===== config.mk =====
export PLATFORM = ihp-sg13g2
export DESIGN_NAME = afifo_rd_packer
export DESIGN_NICKNAME = d
export VERILOG_FILES = /design/src/rtl/afifo_rd_packer.sv
export SDC_FILE = /design/constraint.sdc
export NUM_CORES = 1
export LEC_CHECK = 0
export BUFFER_PORTS_ARGS = -buffer_cell sg13g2_buf_2
export CAP_MARGIN = 5
export CORE_MARGIN = 20
export CORE_UTILIZATION = 55
export DETAILED_ROUTE_END_ITERATION = 10
export PLACE_DENSITY = 0.87
export SKIP_CTS_REPAIR_TIMING = 1
export SLEW_MARGIN = 20
export SYNTH_ARGS = -nofsm -noshare
export SYNTH_HDL_FRONTEND = slang
export SYNTH_SLANG_ARGS = --single-unit

===== constraint.sdc =====
create_clock -name rclk -period 1.35 [get_ports rclk]
set_input_delay 0.135 -clock rclk [delete_from_list [all_inputs] [get_ports rclk]]
set_output_delay 0.135 -clock rclk [all_outputs]
set_load 0.03 [all_outputs]

===== src/rtl/afifo_rd_packer.sv =====
// Read-side drain of the async FIFO: packs FWFT bytes little-endian into words on a valid/ready port.
// Optional idle-timeout auto-flush is enabled by defining AFIFO_PACKER_TIMEOUT_EN.
module afifo_rd_packer #(
    parameter int unsigned DATA_WIDTH     = 8,
    parameter int unsigned BYTES_PER_WORD = 4,
    parameter int unsigned TIMEOUT_CYCLES = 16
) (
    input  logic                                 rclk,
    input  logic                                 rrst_n,
    input  logic                                 rempty,
    input  logic [DATA_WIDTH-1:0]                rdata,
    output logic                                 rinc,
    input  logic                                 flush,
    output logic [DATA_WIDTH*BYTES_PER_WORD-1:0] out_data,
    output logic [BYTES_PER_WORD-1:0]            out_keep,
    output logic                                 out_valid,
    input  logic                                 out_ready,
    output logic [15:0]                          word_cnt
);
    localparam int unsigned WW = DATA_WIDTH * BYTES_PER_WORD;
    localparam int unsigned CW = $clog2(BYTES_PER_WORD + 1);

    if (DATA_WIDTH != 8) begin : g_dw_check
        $error("afifo_rd_packer: DATA_WIDTH must be 8");
    end
    if (BYTES_PER_WORD < 2 || BYTES_PER_WORD > 8) begin : g_bpw_check
        $error("afifo_rd_packer: BYTES_PER_WORD must be 2..8");
    end
    if (TIMEOUT_CYCLES < 1 || TIMEOUT_CYCLES > 65535) begin : g_to_check
        $error("afifo_rd_packer: TIMEOUT_CYCLES must be 1..65535");
    end

    typedef enum logic {ACCUM, FLUSH_WAIT} state_t;

    state_t                     state;
    logic [WW-1:0]              acc;
    logic [CW-1:0]              cnt;

    logic                       load_allowed_c;
    logic                       pop_c;
    logic                       flush_req_c;
    logic                       load_c;
    logic                       go_wait_c;
    logic [WW-1:0]              acc_pop_c;
    logic [CW-1:0]              cnt_pop_c;
    logic [BYTES_PER_WORD-1:0]  keep_c;

    // Lanes below n are valid.
    function automatic logic [BYTES_PER_WORD-1:0] keep_of(input logic [CW-1:0] n);
        logic [BYTES_PER_WORD-1:0] k;
        for (int i = 0; i < int'(BYTES_PER_WORD); i++) begin
            k[i] = (CW'(i) < n);
        end
        return k;
    endfunction

    assign load_allowed_c = !out_valid || out_ready;

    // Pop only when the byte can be absorbed: the last lane needs a free output slot.
    assign pop_c = rrst_n && (state == ACCUM) && !rempty &&
                   !((cnt == CW'(BYTES_PER_WORD - 1)) && !load_allowed_c);
    assign rinc  = pop_c;

    always_comb begin
        acc_pop_c = acc;
        for (int i = 0; i < int'(BYTES_PER_WORD); i++) begin
            if (pop_c && (cnt == CW'(i))) begin
                acc_pop_c[i*DATA_WIDTH +: DATA_WIDTH] = rdata;
            end
        end
    end

    assign cnt_pop_c = cnt + CW'(pop_c);
    assign keep_c    = keep_of(cnt_pop_c);

`ifdef AFIFO_PACKER_TIMEOUT_EN
    logic [15:0] idle_cnt;
    logic        timeout_c;

    assign timeout_c = (state == ACCUM) && (cnt != '0) && !pop_c &&
                       (idle_cnt == 16'(TIMEOUT_CYCLES - 1));

    // Idle cycles spent holding a partial word.
    always_ff @(posedge rclk) begin
        if (!rrst_n) begin
            idle_cnt <= '0;
        end else if (pop_c || load_c) begin
            idle_cnt <= '0;
        end else if ((state == ACCUM) && (cnt != '0)) begin
            idle_cnt <= idle_cnt + 16'd1;
        end
    end

    assign flush_req_c = flush || timeout_c;
`else
    assign flush_req_c = flush;
`endif

    // Decide whether this cycle loads the output slot or parks in FLUSH_WAIT.
    always_comb begin
        load_c    = 1'b0;
        go_wait_c = 1'b0;
        case (state)
            ACCUM: begin
                if (cnt_pop_c == CW'(BYTES_PER_WORD)) begin
                    load_c = 1'b1;
                end else if (flush_req_c && (cnt_pop_c != '0)) begin
                    if (load_allowed_c) load_c    = 1'b1;
                    else                go_wait_c = 1'b1;
                end
            end
            FLUSH_WAIT: begin
                load_c = load_allowed_c;
            end
            default: begin
                load_c = 1'b0;
            end
        endcase
    end

    always_ff @(posedge rclk) begin
        if (!rrst_n) begin
            state     <= ACCUM;
            acc       <= '0;
            cnt       <= '0;
            out_valid <= 1'b0;
            out_data  <= '0;
            out_keep  <= '0;
            word_cnt  <= '0;
        end else begin
            if (out_valid && out_ready) begin
                word_cnt <= word_cnt + 16'd1;
            end
            if (load_c) begin
                out_valid <= 1'b1;
                out_data  <= acc_pop_c;
                out_keep  <= keep_c;
                acc       <= '0;
                cnt       <= '0;
                state     <= ACCUM;
            end else begin
                if (out_valid && out_ready) begin
                    out_valid <= 1'b0;
                end
                acc <= acc_pop_c;
                cnt <= cnt_pop_c;
                if (go_wait_c) begin
                    state <= FLUSH_WAIT;
                end
            end
        end
    end
endmodule

After elaboration in Yosys (flattened, before gate mapping)
Cells that the tools add are included.

Flip-flop bits (word level): 89. Bits of input ports: 13. Logic and storage cells: 52.

Add/sub/neg operators: 2. $lt $le $gt $ge: 4. Eq/ne operators: 4. Multiplexer cells: 14. Bitwise logic cells: 2. Reduce and logical (&&, ||, !) cells: 19.

Operator list (count): $mux W8 (4); $add A16 B1 Y16 const B (1); $logic_and A1 B1 Y1 (10); $mux W1 (9); $eq A3 B2 Y1 const B (2); $lt A1 B3 Y1 const A (2); $lt A2 B3 Y1 const A (2); $logic_not A1 Y1 (4); $add A3 B1 Y3 (1); $eq A3 B1 Y1 const B (1); $eq A3 B3 Y1 const B (1); $logic_not A3 Y1 (1); $reduce_bool A3 Y1 (1); $not A1 Y1 (2); $pmux W1 S2 (1); $reduce_bool A2 Y1 (1); $reduce_or A2 Y1 (1); $logic_or A1 B1 Y1 (1).

Logic depth before layout (Yosys ltp)
Gate-level depths: netlist of run 1.

Word-level depth: 13. Mapped depth: 8. Mapped depth without buffers: 5.

Worst setup path after synthesis of run 1
No wires, ideal clock.

Path kind: register to register. Start point: reg out_valid. End point: reg acc[10]. Arrival time: 1114 ps. Slack: 120 ps. Stages on the path, launching flop included: 8. Path through: dfrbpq_1 nor2b_1 nor4_1 a21o_1 a221oi_1 buf_8 buf_16 and2_1.

Cells in the longest elaborated chain, start to end: 13. Elaborated cells between the ends (all ways): 17. Those cells by class: add/sub (1); eq/ne (1); mux (5); reduce/logical (10).

RTL lines: start: declaration (line 16) `output logic out_valid,`; start signal: assignment (line 126) `out_valid <= 1'b0;`; start signal: assignment (line 135) `out_valid <= 1'b1;`; start signal: assignment (line 143) `out_valid <= 1'b0;`; $logic_not A1 Y1 (*) (line 57) `assign load_allowed_c = !out_valid || out_ready;`; $logic_or A1 B1 Y1 (*) (line 57); $logic_not A1 Y1 (line 61) `!((cnt == CW'(BYTES_PER_WORD - 1)) && !load_allowed_c);`; $logic_and A1 B1 Y1 (line 61); $logic_not A1 Y1 (line 61); $logic_and A1 B1 Y1 (line 60) `assign pop_c = rrst_n && (state == ACCUM) && !rempty &&`; $add A3 B1 Y3 (line 73) `assign cnt_pop_c = cnt + CW'(pop_c);`; $reduce_bool A3 Y1 (line 107) `end else if (flush_req_c && (cnt_pop_c != '0)) begin`; $logic_and A1 B1 Y1 (line 107); $mux W1 (line 107); $mux W1 (line 105) `if (cnt_pop_c == CW'(BYTES_PER_WORD)) begin`; $pmux W1 S2 (line 103) `case (state)`; $reduce_or A2 Y1 (no line); end signal: assignment (line 145) `acc <= acc_pop_c;`; end: declaration (line 36) `logic [WW-1:0] acc;`.

Every way passes the cells marked *; elsewhere a longest branch is shown, timed or not. A chain may end at the register's enable or synchronous reset.

Final worst setup path of run 1
Start point: reg cnt[1]. End point: reg acc[20].

Cells in the longest elaborated chain, start to end: 11. Elaborated cells between the ends (all ways): 15. Those cells by class: add/sub (1); eq/ne (3); mux (4); reduce/logical (7).

RTL lines: start: declaration (line 37) `logic [CW-1:0] cnt;`; start signal: assignment (line 146) `cnt <= cnt_pop_c;`; $eq A3 B2 Y1 (line 61); $logic_and A1 B1 Y1 (line 61); $logic_not A1 Y1 (line 61); $logic_and A1 B1 Y1 (line 60); $add A3 B1 Y3 (line 73); $reduce_bool A3 Y1 (line 107); $logic_and A1 B1 Y1 (line 107); $mux W1 (line 107); $mux W1 (line 105); $pmux W1 S2 (line 103); $reduce_or A2 Y1 (no line).

Several ways; a longest one is shown, not always the timed one.

==> results of run 1 <==
kinds of logic after synthesis:
logic type	Yosys count
AO/OA/AOI/OAI	13
AND/OR/NAND/NOR	175
flip-flops	89
XOR/XNOR	17
buffers and inverters	33
other	1
multiplexers	67
metal layers:
layer	vias up	track usage (%)	share of wire, %
Metal5	-	0	0.13
Metal4	3	0	3.2
Metal3	72	10.38	41
Metal2	1353	19.25	56
Metal1	1694	-	-
synth_stat cells, types with 4 or more instances:
library cell	instances	share of area, %
xor2_1	12	2.1
inv_1	4	0.26
and4_1	4	0.71
nand2_1	10	0.88
buf_1	9	0.79
buf_2	4	0.44
nor2_1	22	1.9
mux2_1	67	15
o21ai_1	4	0.44
buf_8	6	1.7
nand4_1	7	0.93
a21oi_1	5	0.55
dfrbpq_1	89	53
and2_1	105	12
xnor2_1	5	0.88
nand3_1	10	1.1
buf_16	8	4.4
power by group:
| group | total [mW] | switching [mW] | internal, mW |
|---|---|---|---|
| clock network | 1.58 | 0.666 | 0.910 |
| logic | 0.345 | 0.185 | 0.160 |
| registers | 3.62 | 0.0118 | 3.61 |
cell type report:
type	count	area, um^2
Multi-Input combinational cell	272	3224
Inverter	5	29.03
Tie cell	89	645.9
Fill cell	642	4420
Sequential cell	89	4367
Timing Repair Buffer	120	1170
Clock inverter	7	38.10
Clock buffer	17	391.9
per-stage QoR:
step | util, % | TNS, ns | setup slack (ns)
floorplan | - | 0 | 0.1195
global placement | 64.81 | 0 | 0.08114
detailed placement | 64.81 | -0.2519 | -0.02197
CTS | 67.82 | -1.498 | -0.06154
global route | 69.06 | -0.9305 | -0.04460
finish | 69.06 | 0 | 0.02953
final timing paths:
| kind | start | to | slack (ns) | depth (start not counted) |
|---|---|---|---|---|
| worst max-delay path | cnt[1]$_SDFF_PP0_ | acc[20]$_SDFF_PP0_ | 0.03 | 9 |
| worst min-delay path | out_ready | word_cnt[1]$_SDFFE_PN0P_ | 0.09 | 4 |
| worst max register to register | cnt[1]$_SDFF_PP0_ | acc[20]$_SDFF_PP0_ | 0.03 | 9 |
| worst min register to register | out_keep[0]$_SDFFE_PN0P_ | out_keep[0]$_SDFFE_PN0P_ | 0.31 | 2 |
critical path, cell delays in order, from the launching register on:
cell	delay (ns)
dfrbpq_2	0.21
buf_8	0.09
nor3_2	0.10
and2_1	0.13
o21ai_1	0.09
a221oi_1	0.16
buf_2	0.13
buf_8	0.09
buf_4	0.11
and2_1	0.10
state kept, by name (all words and copies together) (netlist names):
signal     flops
word_cnt      16
out_keep       4
acc           32
out_data      32
cnt            3
state          1
out_valid      1
==> impl_metrics.env, run 1 <==
export IMPL_status="finished with violations"
export IMPL_violations="fanout limit"
export IMPL_drv_fanout=1
export IMPL_required_ns=1.57
export IMPL_initial_utilization_pct=57.56
export IMPL_synth_comb_area_leader="simple AND/OR/NAND/NOR gates"
export IMPL_dieArea_um2=26330
export IMPL_num_vias=3122
export IMPL_die_w_um=162.3
export IMPL_io_pins=67
export IMPL_synthMuxAreaShare_pct=14.78
export IMPL_layout_common_cells="and2_1 (105), tiehi (89), dfrbpq_1 (85)"
export IMPL_root_buffer="buf_4"
export IMPL_wl_metal4_um=439
export IMPL_min_period_ns=1.320
export IMPL_final_hold_viol_count=0
export IMPL_synth_cell_type_count=31
export IMPL_first_pass_iters=4
export IMPL_wl_per_cell_um=23.16
export IMPL_clock_sinks=89
export IMPL_ys_warn_count=1
export IMPL_remaining_drc_errors=0
export IMPL_drtIter0Drc=170
export IMPL_num_tap_cells=0
export IMPL_drive_above_1_share_pct=19.53
export IMPL_critPathKind="reg -> reg"
export IMPL_clockBufferDepth=2
export IMPL_die_y_um=162.3
export IMPL_grt_pass1_wl_um=21110
export IMPL_metal2_length_um=7790
export IMPL_cp_end_kind="flop"
export IMPL_routed_via_density=5.212
export IMPL_hp_class="in -> reg"
export IMPL_syn_cell_area_um2=8223
export IMPL_numPortBuffers=66
export IMPL_max_freq_ghz=0.7573
export IMPL_layout_commonest_cell="and2_1"
export IMPL_fin_crit_sh_pct=97.81
export IMPL_ys_seq_area_share_pct=53.02
export IMPL_antennaDiodeCount=0
export IMPL_synth_compound_gate_area_share_pct=1.677
export IMPL_ir_worst_vdd_uv=23190
export IMPL_cts_tree="built"
export IMPL_std_cell_rows=31
export IMPL_slew_limit_headroom_pct=89.31
export IMPL_dpl_cell_count=565
export IMPL_finalNonFillerCells=599
export IMPL_yosys_area_share_simple_pct=19.53
export IMPL_place_area_um2=9259
export IMPL_gp_congestion=0.5021
export IMPL_fin_nets=607
export IMPL_synth_seq_cells=89
export IMPL_antenna_found_initial=0
export IMPL_syn_to_final_growth_pct=19.99
export IMPL_worstMarginPinSlew_ns=0.2679
export IMPL_worstPathArrival_ns=1.54
export IMPL_synthCells=395
export IMPL_finalInstanceArea_um2=9867
export IMPL_dp_hpwl_um=10300
export IMPL_drv_slew=0
export IMPL_gr_total_overflow=0
export IMPL_clk_pin_slew_ns=0.03
export IMPL_cap_violations=0
export IMPL_grt_pass1_vias=3249
export IMPL_grt_usage_pct=7.132
export IMPL_rsz0062_at_grt="true"
export IMPL_fin_total_pwr_mw=5.541
export IMPL_cp_start_kind="flop"
export IMPL_routed_wl_um=13870
export IMPL_fin_skew_ns=0.004295
export IMPL_hold_slack_ns=0.08682
export IMPL_power_density_nw_per_um2=561.6
export IMPL_cts_buffers=17
export IMPL_grt_max_degree=17
export IMPL_htree_levels=4
export IMPL_p_leak_nw=342.4
export IMPL_wl_metal3_um=5623
export IMPL_synth_top_flop_cell="dfrbpq_1"
export IMPL_ant_nets=0
export IMPL_crit_fanout=8
export IMPL_clk_latency_ns=0.34
export IMPL_core_um2=14290
export IMPL_synthXorXnorAreaFrac_pct=3.001
export IMPL_finalSetupViolations=0
export IMPL_syn_avg_cell_area_um2=20.82
No activity file was read; power rests on OpenSTA's default activity.
==> inputs of run 2 (changes only) <==
--- a/config.mk
+++ b/config.mk
@@ -8,9 +8,9 @@
 export BUFFER_PORTS_ARGS = -buffer_cell sg13g2_buf_2
 export CAP_MARGIN = 5
 export CORE_MARGIN = 20
-export CORE_UTILIZATION = 55
+export CORE_UTILIZATION = 57
 export DETAILED_ROUTE_END_ITERATION = 10
-export PLACE_DENSITY = 0.87
+export PLACE_DENSITY = 0.89
 export SKIP_CTS_REPAIR_TIMING = 1
 export SLEW_MARGIN = 20
 export SYNTH_ARGS = -nofsm -noshare
==> run 2 against run 1 <==
Effect of this change: the flow finishes with violations (fanout limit, setup timing); global-route usage up 0.13 points; non-clock buffer count down 6; sequential share of layout area up 0.55 points; core utilization up 0.49 points; sequential power about the same.
==> impl_metrics.env, run 2 (same netlist as run 1, synthesis figures left out) <==
export IMPL_intPower_mw=4.663
export IMPL_die_y_um=160.1
export IMPL_clk_pin_slew_ns=0.03
export IMPL_p_seq_share_pct=65.8
export IMPL_root_buffer="buf_4"
export IMPL_crit_fanout=8
export IMPL_worstPathCellList="nor3_2, and2_1, nor2_1, o21ai_1, buf_2, buf_8, buf_1, mux2_1"
export IMPL_grt_max_degree=17
export IMPL_wl_per_cell_um=22.81
export IMPL_sw_frac_of_total_pct=15.31
export IMPL_crit_family="simple AND/OR/NAND/NOR gates"
export IMPL_tns_ns=-0.001877
export IMPL_status="finished with violations"
export IMPL_num_vias=3117
export IMPL_combPwrFrac_pct=5.9
export IMPL_cts_tree="built"
export IMPL_die_w_um=160.1
export IMPL_antenna_found_initial=0
export IMPL_grt_usage_pct=7.266
export IMPL_numPortBuffers=66
export IMPL_finalSetupViolations=1
export IMPL_cap_violations=0
export IMPL_hold_slack_ns=0.07718
export IMPL_drv_fanout=1
export IMPL_drv_slew=0
export IMPL_n_fill_cell=624
export IMPL_slew_limit_headroom_pct=90.13
export IMPL_final_hold_viol_count=0
export IMPL_cts_buffers=17
export IMPL_ir_worst_vdd_uv=6447
export IMPL_hp_class="in -> reg"
export IMPL_clk_latency_ns=0.33
export IMPL_fin_skew_ns=0.005292
export IMPL_std_cell_rows=31
export IMPL_dp_hpwl_um=10350
export IMPL_routed_wl_um=13530
export IMPL_reg_largest_list="acc: 32 flops, out_data: 32 flops, word_cnt: 16 flops"
export IMPL_cp_start_kind="flop"
export IMPL_power_density_nw_per_um2=565.3
export IMPL_antennaDiodeCount=0
export IMPL_highest_layer="Metal4"
export IMPL_wl_metal3_um=5510
export IMPL_p_leak_nw=330.6
export IMPL_fin_util_pct=69.56
export IMPL_fin_total_pwr_mw=5.507
export IMPL_core_um2=14010
export IMPL_crit_start="cnt[1]$_SDFF_PP0_"
export IMPL_fin_crit_sh_pct=100.1
export IMPL_first_pass_iters=4
export IMPL_r2r_start="cnt[1]$_SDFF_PP0_"
export IMPL_metal2_length_um=7599
export IMPL_worst_slack_ns=-0.001877
export IMPL_wl_metal4_um=416
export IMPL_initial_utilization_pct=58.71
export IMPL_gr_total_overflow=0
export IMPL_max_stage_delay_ns=0.22
export IMPL_max_freq_ghz=0.7397
export IMPL_grt_pass1_vias=3244
export IMPL_routed_via_density=5.256
export IMPL_ant_nets=0
export IMPL_worstMarginPinSlew_ns=0.2475
export IMPL_required_ns=1.57
export IMPL_num_tap_cells=0
export IMPL_htree_levels=4
export IMPL_fin_nets=601
export IMPL_gp_congestion=0.5566
export IMPL_worstPathArrival_ns=1.57
export IMPL_clock_sinks=89
export IMPL_violations="fanout limit, setup timing"
export IMPL_critPathKind="reg -> reg"
export IMPL_drive_above_1_share_pct=18.89
export IMPL_grt_pass1_wl_um=21210
export IMPL_layout_commonest_cell="and2_1"
export IMPL_clockBufferDepth=2
export IMPL_io_pins=67
export IMPL_drtIter0Drc=112
export IMPL_cp_end_kind="flop"
export IMPL_p_switching_mw=0.8431
export IMPL_layout_common_cells="and2_1 (105), tiehi (89), dfrbpq_1 (86)"
export IMPL_power_frac_clock_pct=28.4
export IMPL_cp_slowest_cell="dfrbpq_1"
export IMPL_syn_to_final_growth_pct=18.47
export IMPL_remaining_drc_errors=0
export IMPL_critPathBufInv=3
export IMPL_min_period_ns=1.352
export IMPL_dieArea_um2=25640
export IMPL_hold_start="out_ready"
==> run 2: final timing paths <==
path                            slack, ns                         to  depth (start not counted)
worst max-delay path               -0.002  out_data[27]$_SDFFE_PN0P_                          8
worst min-delay path                 0.08   word_cnt[0]$_SDFFE_PN0P_                          4
worst max register to register     -0.002  out_data[27]$_SDFFE_PN0P_                          8
worst min register to register       0.31   out_keep[0]$_SDFFE_PN0P_                          2
==> run 2: worst reg2reg max path: cells and delay by family (launching register included) <==
kind                   cells  stage delay [ns]
AOI/OAI and AO/OA          1             0.13
DFF                        1             0.22
and+or+nand+nor            3             0.38
buffers and inverters      3             0.34
muxes                      1             0.17
==> run 2: power groups by stage <==
stage	clock network, mW	logic [mW]	registers (mW)
after floorplan	0	0.272	3.67
after global placement	0	0.303	3.66
after detailed placement	0	0.310	3.66
after CTS	1.60	0.314	3.62
after global routing	1.68	0.354	3.62
final	1.56	0.325	3.62
==> run 2: area by class of cell <==
| type | count | area, um^2 | share of cell area [%] |
|---|---|---|---|
| clock inverter | 7 | 38.10 | 0.3911 |
| multi-input combinational | 272 | 3221 | 33.06 |
| tie | 89 | 645.9 | 6.631 |
| inverter | 5 | 29.03 | 0.2980 |
| sequential | 89 | 4365 | 44.81 |
| clock buffer | 17 | 391.9 | 4.023 |
| timing repair buffer | 114 | 1051 | 10.78 |
==> run 2: through the flow <==
| step | std cells | worst slack, ns | area (um^2) |
|---|---|---|---|
| 6_report | 593 | -0.001877 | 9742 |
| 4_1_cts | 589 | -0.01583 | 9680 |
| 3_3_place_gp | 565 | 0.05497 | 9250 |
| 2_1_floorplan | 483 | 0.1195 | 8862 |
| 5_1_grt | 593 | -0.04380 | 9742 |
| 3_5_place_dp | 565 | 0.0004043 | 9250 |
==> run 2: per-layer routing <==
layer / track usage (%) / vias to the layer above
Metal5: 0 / -
Metal4: 0 / 0
Metal3: 10.66 / 75
Metal2: 19.46 / 1360
Metal1: - / 1682
==> inputs of run 3 (changes only) <==
--- a/config.mk
+++ b/config.mk
@@ -8,9 +8,10 @@
 export BUFFER_PORTS_ARGS = -buffer_cell sg13g2_buf_2
 export CAP_MARGIN = 5
 export CORE_MARGIN = 20
-export CORE_UTILIZATION = 57
+export CORE_UTILIZATION = 52
 export DETAILED_ROUTE_END_ITERATION = 10
-export PLACE_DENSITY = 0.89
+export PLACE_DENSITY = 0.86
+export SETUP_SLACK_MARGIN = 0.1
 export SKIP_CTS_REPAIR_TIMING = 1
 export SLEW_MARGIN = 20
 export SYNTH_ARGS = -nofsm -noshare
==> constraint.sdc (replaced) <==
create_clock -name rclk -period 1.1 [get_ports rclk]
set_input_delay 0.11 -clock rclk [delete_from_list [all_inputs] [get_ports rclk]]
set_output_delay 0.11 -clock rclk [all_outputs]
set_load 0.03 [all_outputs]
==> run 3 against run 2 <==
Effect of this change: core utilization decreased by 0.71 points; total power is 27% higher; sequential share of layout area down 2.8 points; worst hold slack got worse by 0.016 ns; combinational power grew 46%; fmax up 2.9%; critical path type unchanged; critical path depth down 1; the run still ends with fanout limit, setup timing unresolved; final cell count increased by 10%; setup slack got worse by 0.21 ns; non-clock buffer count up 54.
==> impl_metrics.env, run 3 (same netlist as run 1, synthesis figures left out) <==
export IMPL_num_vias=3390
export IMPL_routed_wl_um=15140
export IMPL_worstSetupEndpoint="acc[15]$_SDFF_PP0_"
export IMPL_intPower_mw=5.861
export IMPL_ant_nets=0
export IMPL_max_freq_ghz=0.7612
export IMPL_p_switching_mw=1.130
export IMPL_clock_sinks=89
export IMPL_cp_start_kind="flop"
export IMPL_die_w_um=165.8
export IMPL_drv_slew=0
export IMPL_io_pins=67
export IMPL_tns_ns=-13.86
export IMPL_crit_fanout=8
export IMPL_clk_pin_slew_ns=0.04
export IMPL_grt_pass1_vias=3391
export IMPL_worstPathArrival_ns=1.54
export IMPL_cts_buffers=17
export IMPL_num_tap_cells=0
export IMPL_first_pass_iters=6
export IMPL_layout_common_cells="and2_1 (104), tiehi (89), buf_1 (81)"
export IMPL_rrSetupSlack_ns=-0.21
export IMPL_slew_limit_headroom_pct=92.03
export IMPL_final_hold_viol_count=0
export IMPL_drive_above_1_share_pct=21.37
export IMPL_dieArea_um2=27470
export IMPL_finalInstanceArea_um2=10430
export IMPL_wl_per_cell_um=23.11
export IMPL_fin_crit_sh_pct=119.4
export IMPL_required_ns=1.32
export IMPL_p_seq_share_pct=63.5
export IMPL_grt_usage_pct=7.247
export IMPL_cp_end_kind="flop"
export IMPL_status="finished with violations"
export IMPL_fin_nets=655
export IMPL_critPathKind="reg -> reg"
export IMPL_fin_skew_ns=0.006403
export IMPL_reg2reg_depth=7
export IMPL_std_cell_rows=32
export IMPL_crit_start="cnt[1]$_SDFF_PP0_"
export IMPL_finalSetupViolations=76
export IMPL_remaining_drc_errors=0
export IMPL_routed_via_density=5.176
export IMPL_power_density_nw_per_um2=670.2
export IMPL_worstMarginPinSlew_ns=0.1997
export IMPL_die_y_um=165.8
export IMPL_root_buffer="buf_4"
export IMPL_clockBufferDepth=2
export IMPL_rr_endpoint="acc[15]$_SDFF_PP0_"
export IMPL_sw_frac_of_total_pct=16.16
export IMPL_fin_total_pwr_mw=6.992
export IMPL_r2r_start="cnt[1]$_SDFF_PP0_"
export IMPL_rsz0062_at_grt="true"
export IMPL_p_leak_nw=365.8
export IMPL_antenna_found_initial=0
export IMPL_drtIter0Drc=182
export IMPL_min_period_ns=1.314
export IMPL_drv_fanout=1
export IMPL_combPwrFrac_pct=6.8
export IMPL_syn_to_final_growth_pct=26.88
export IMPL_cap_violations=0
export IMPL_antennaDiodeCount=0
export IMPL_htree_levels=4
export IMPL_gp_congestion=0.5279
export IMPL_dp_hpwl_um=11330
export IMPL_initial_utilization_pct=54.26
export IMPL_violations="fanout limit, setup timing"
export IMPL_place_ws_ns=-0.1623
export IMPL_gr_total_overflow=0
export IMPL_place_area_um2=9691
export IMPL_hp_class="in -> reg"
export IMPL_layout_commonest_cell="and2_1"
export IMPL_reg_largest_list="acc: 32 flops, out_data: 32 flops, word_cnt: 16 flops"
export IMPL_hold_slack_ns=0.06113
export IMPL_core_um2=15150
export IMPL_ir_worst_vdd_uv=8292
export IMPL_clk_latency_ns=0.34
export IMPL_grt_pass1_wl_um=22570
export IMPL_cts_tree="built"
export IMPL_worst_slack_ns=-0.2137
export IMPL_numPortBuffers=66
export IMPL_grt_max_degree=17
export IMPL_power_frac_clock_pct=29.7
## run 3: stage by stage
step	std cells	utilization, %
after floorplan	483	-
after global placement	602	63.95
after detailed placement	602	63.95
after CTS	634	67.17
after global routing	655	68.85
final	655	68.85
## run 3: power groups by stage
stage | clock, mW | sequential [mW] | combinational, mW
floorplan | 0 | 4.50 | 0.335
global placement | 0 | 4.49 | 0.426
detailed placement | 0 | 4.49 | 0.437
CTS | 2.11 | 4.44 | 0.440
global route | 2.22 | 4.44 | 0.509
finish | 2.08 | 4.44 | 0.474
## run 3: worst min path at each step
stage / end / cells after the start / start / slack, ns
after floorplan: word_cnt[0]$_SDFFE_PN0P_ / 3 / out_ready / 0.28
after global placement: out_keep[0]$_SDFFE_PN0P_ / 2 / out_keep[0]$_SDFFE_PN0P_ / 0.31
after detailed placement: out_keep[0]$_SDFFE_PN0P_ / 2 / out_keep[0]$_SDFFE_PN0P_ / 0.32
after CTS: word_cnt[0]$_SDFFE_PN0P_ / 4 / out_ready / 0.05
after global routing: word_cnt[0]$_SDFFE_PN0P_ / 4 / out_ready / 0.05
final: word_cnt[0]$_SDFFE_PN0P_ / 4 / out_ready / 0.06
## run 3: final cells by class
type	instances	area, um^2
Inverter	5	30.84
Clock buffer	25	450.0
Timing Repair Buffer	168	1644
Sequential cell	89	4378
Multi-Input combinational cell	272	3246
Fill cell	693	4721
Tie cell	89	645.9
Clock inverter	7	38.10
## run 3: layer usage
layer | global-route usage, % | wire [um] | up-vias
Metal5 | 0 | 10 | -
Metal3 | 10.91 | 6070 | 131
Metal4 | 0.01624 | 760 | 2
Metal2 | 19.02 | 8296 | 1458
Metal1 | - | - | 1799
## run 3: critical path, cell delays in order, from the launching register on
cell      delay, ns
dfrbpq_2       0.23
nand3_1        0.09
o21ai_1        0.17
o21ai_1        0.11
a221oi_1       0.21
buf_4          0.19
buf_8          0.09
and2_1         0.09
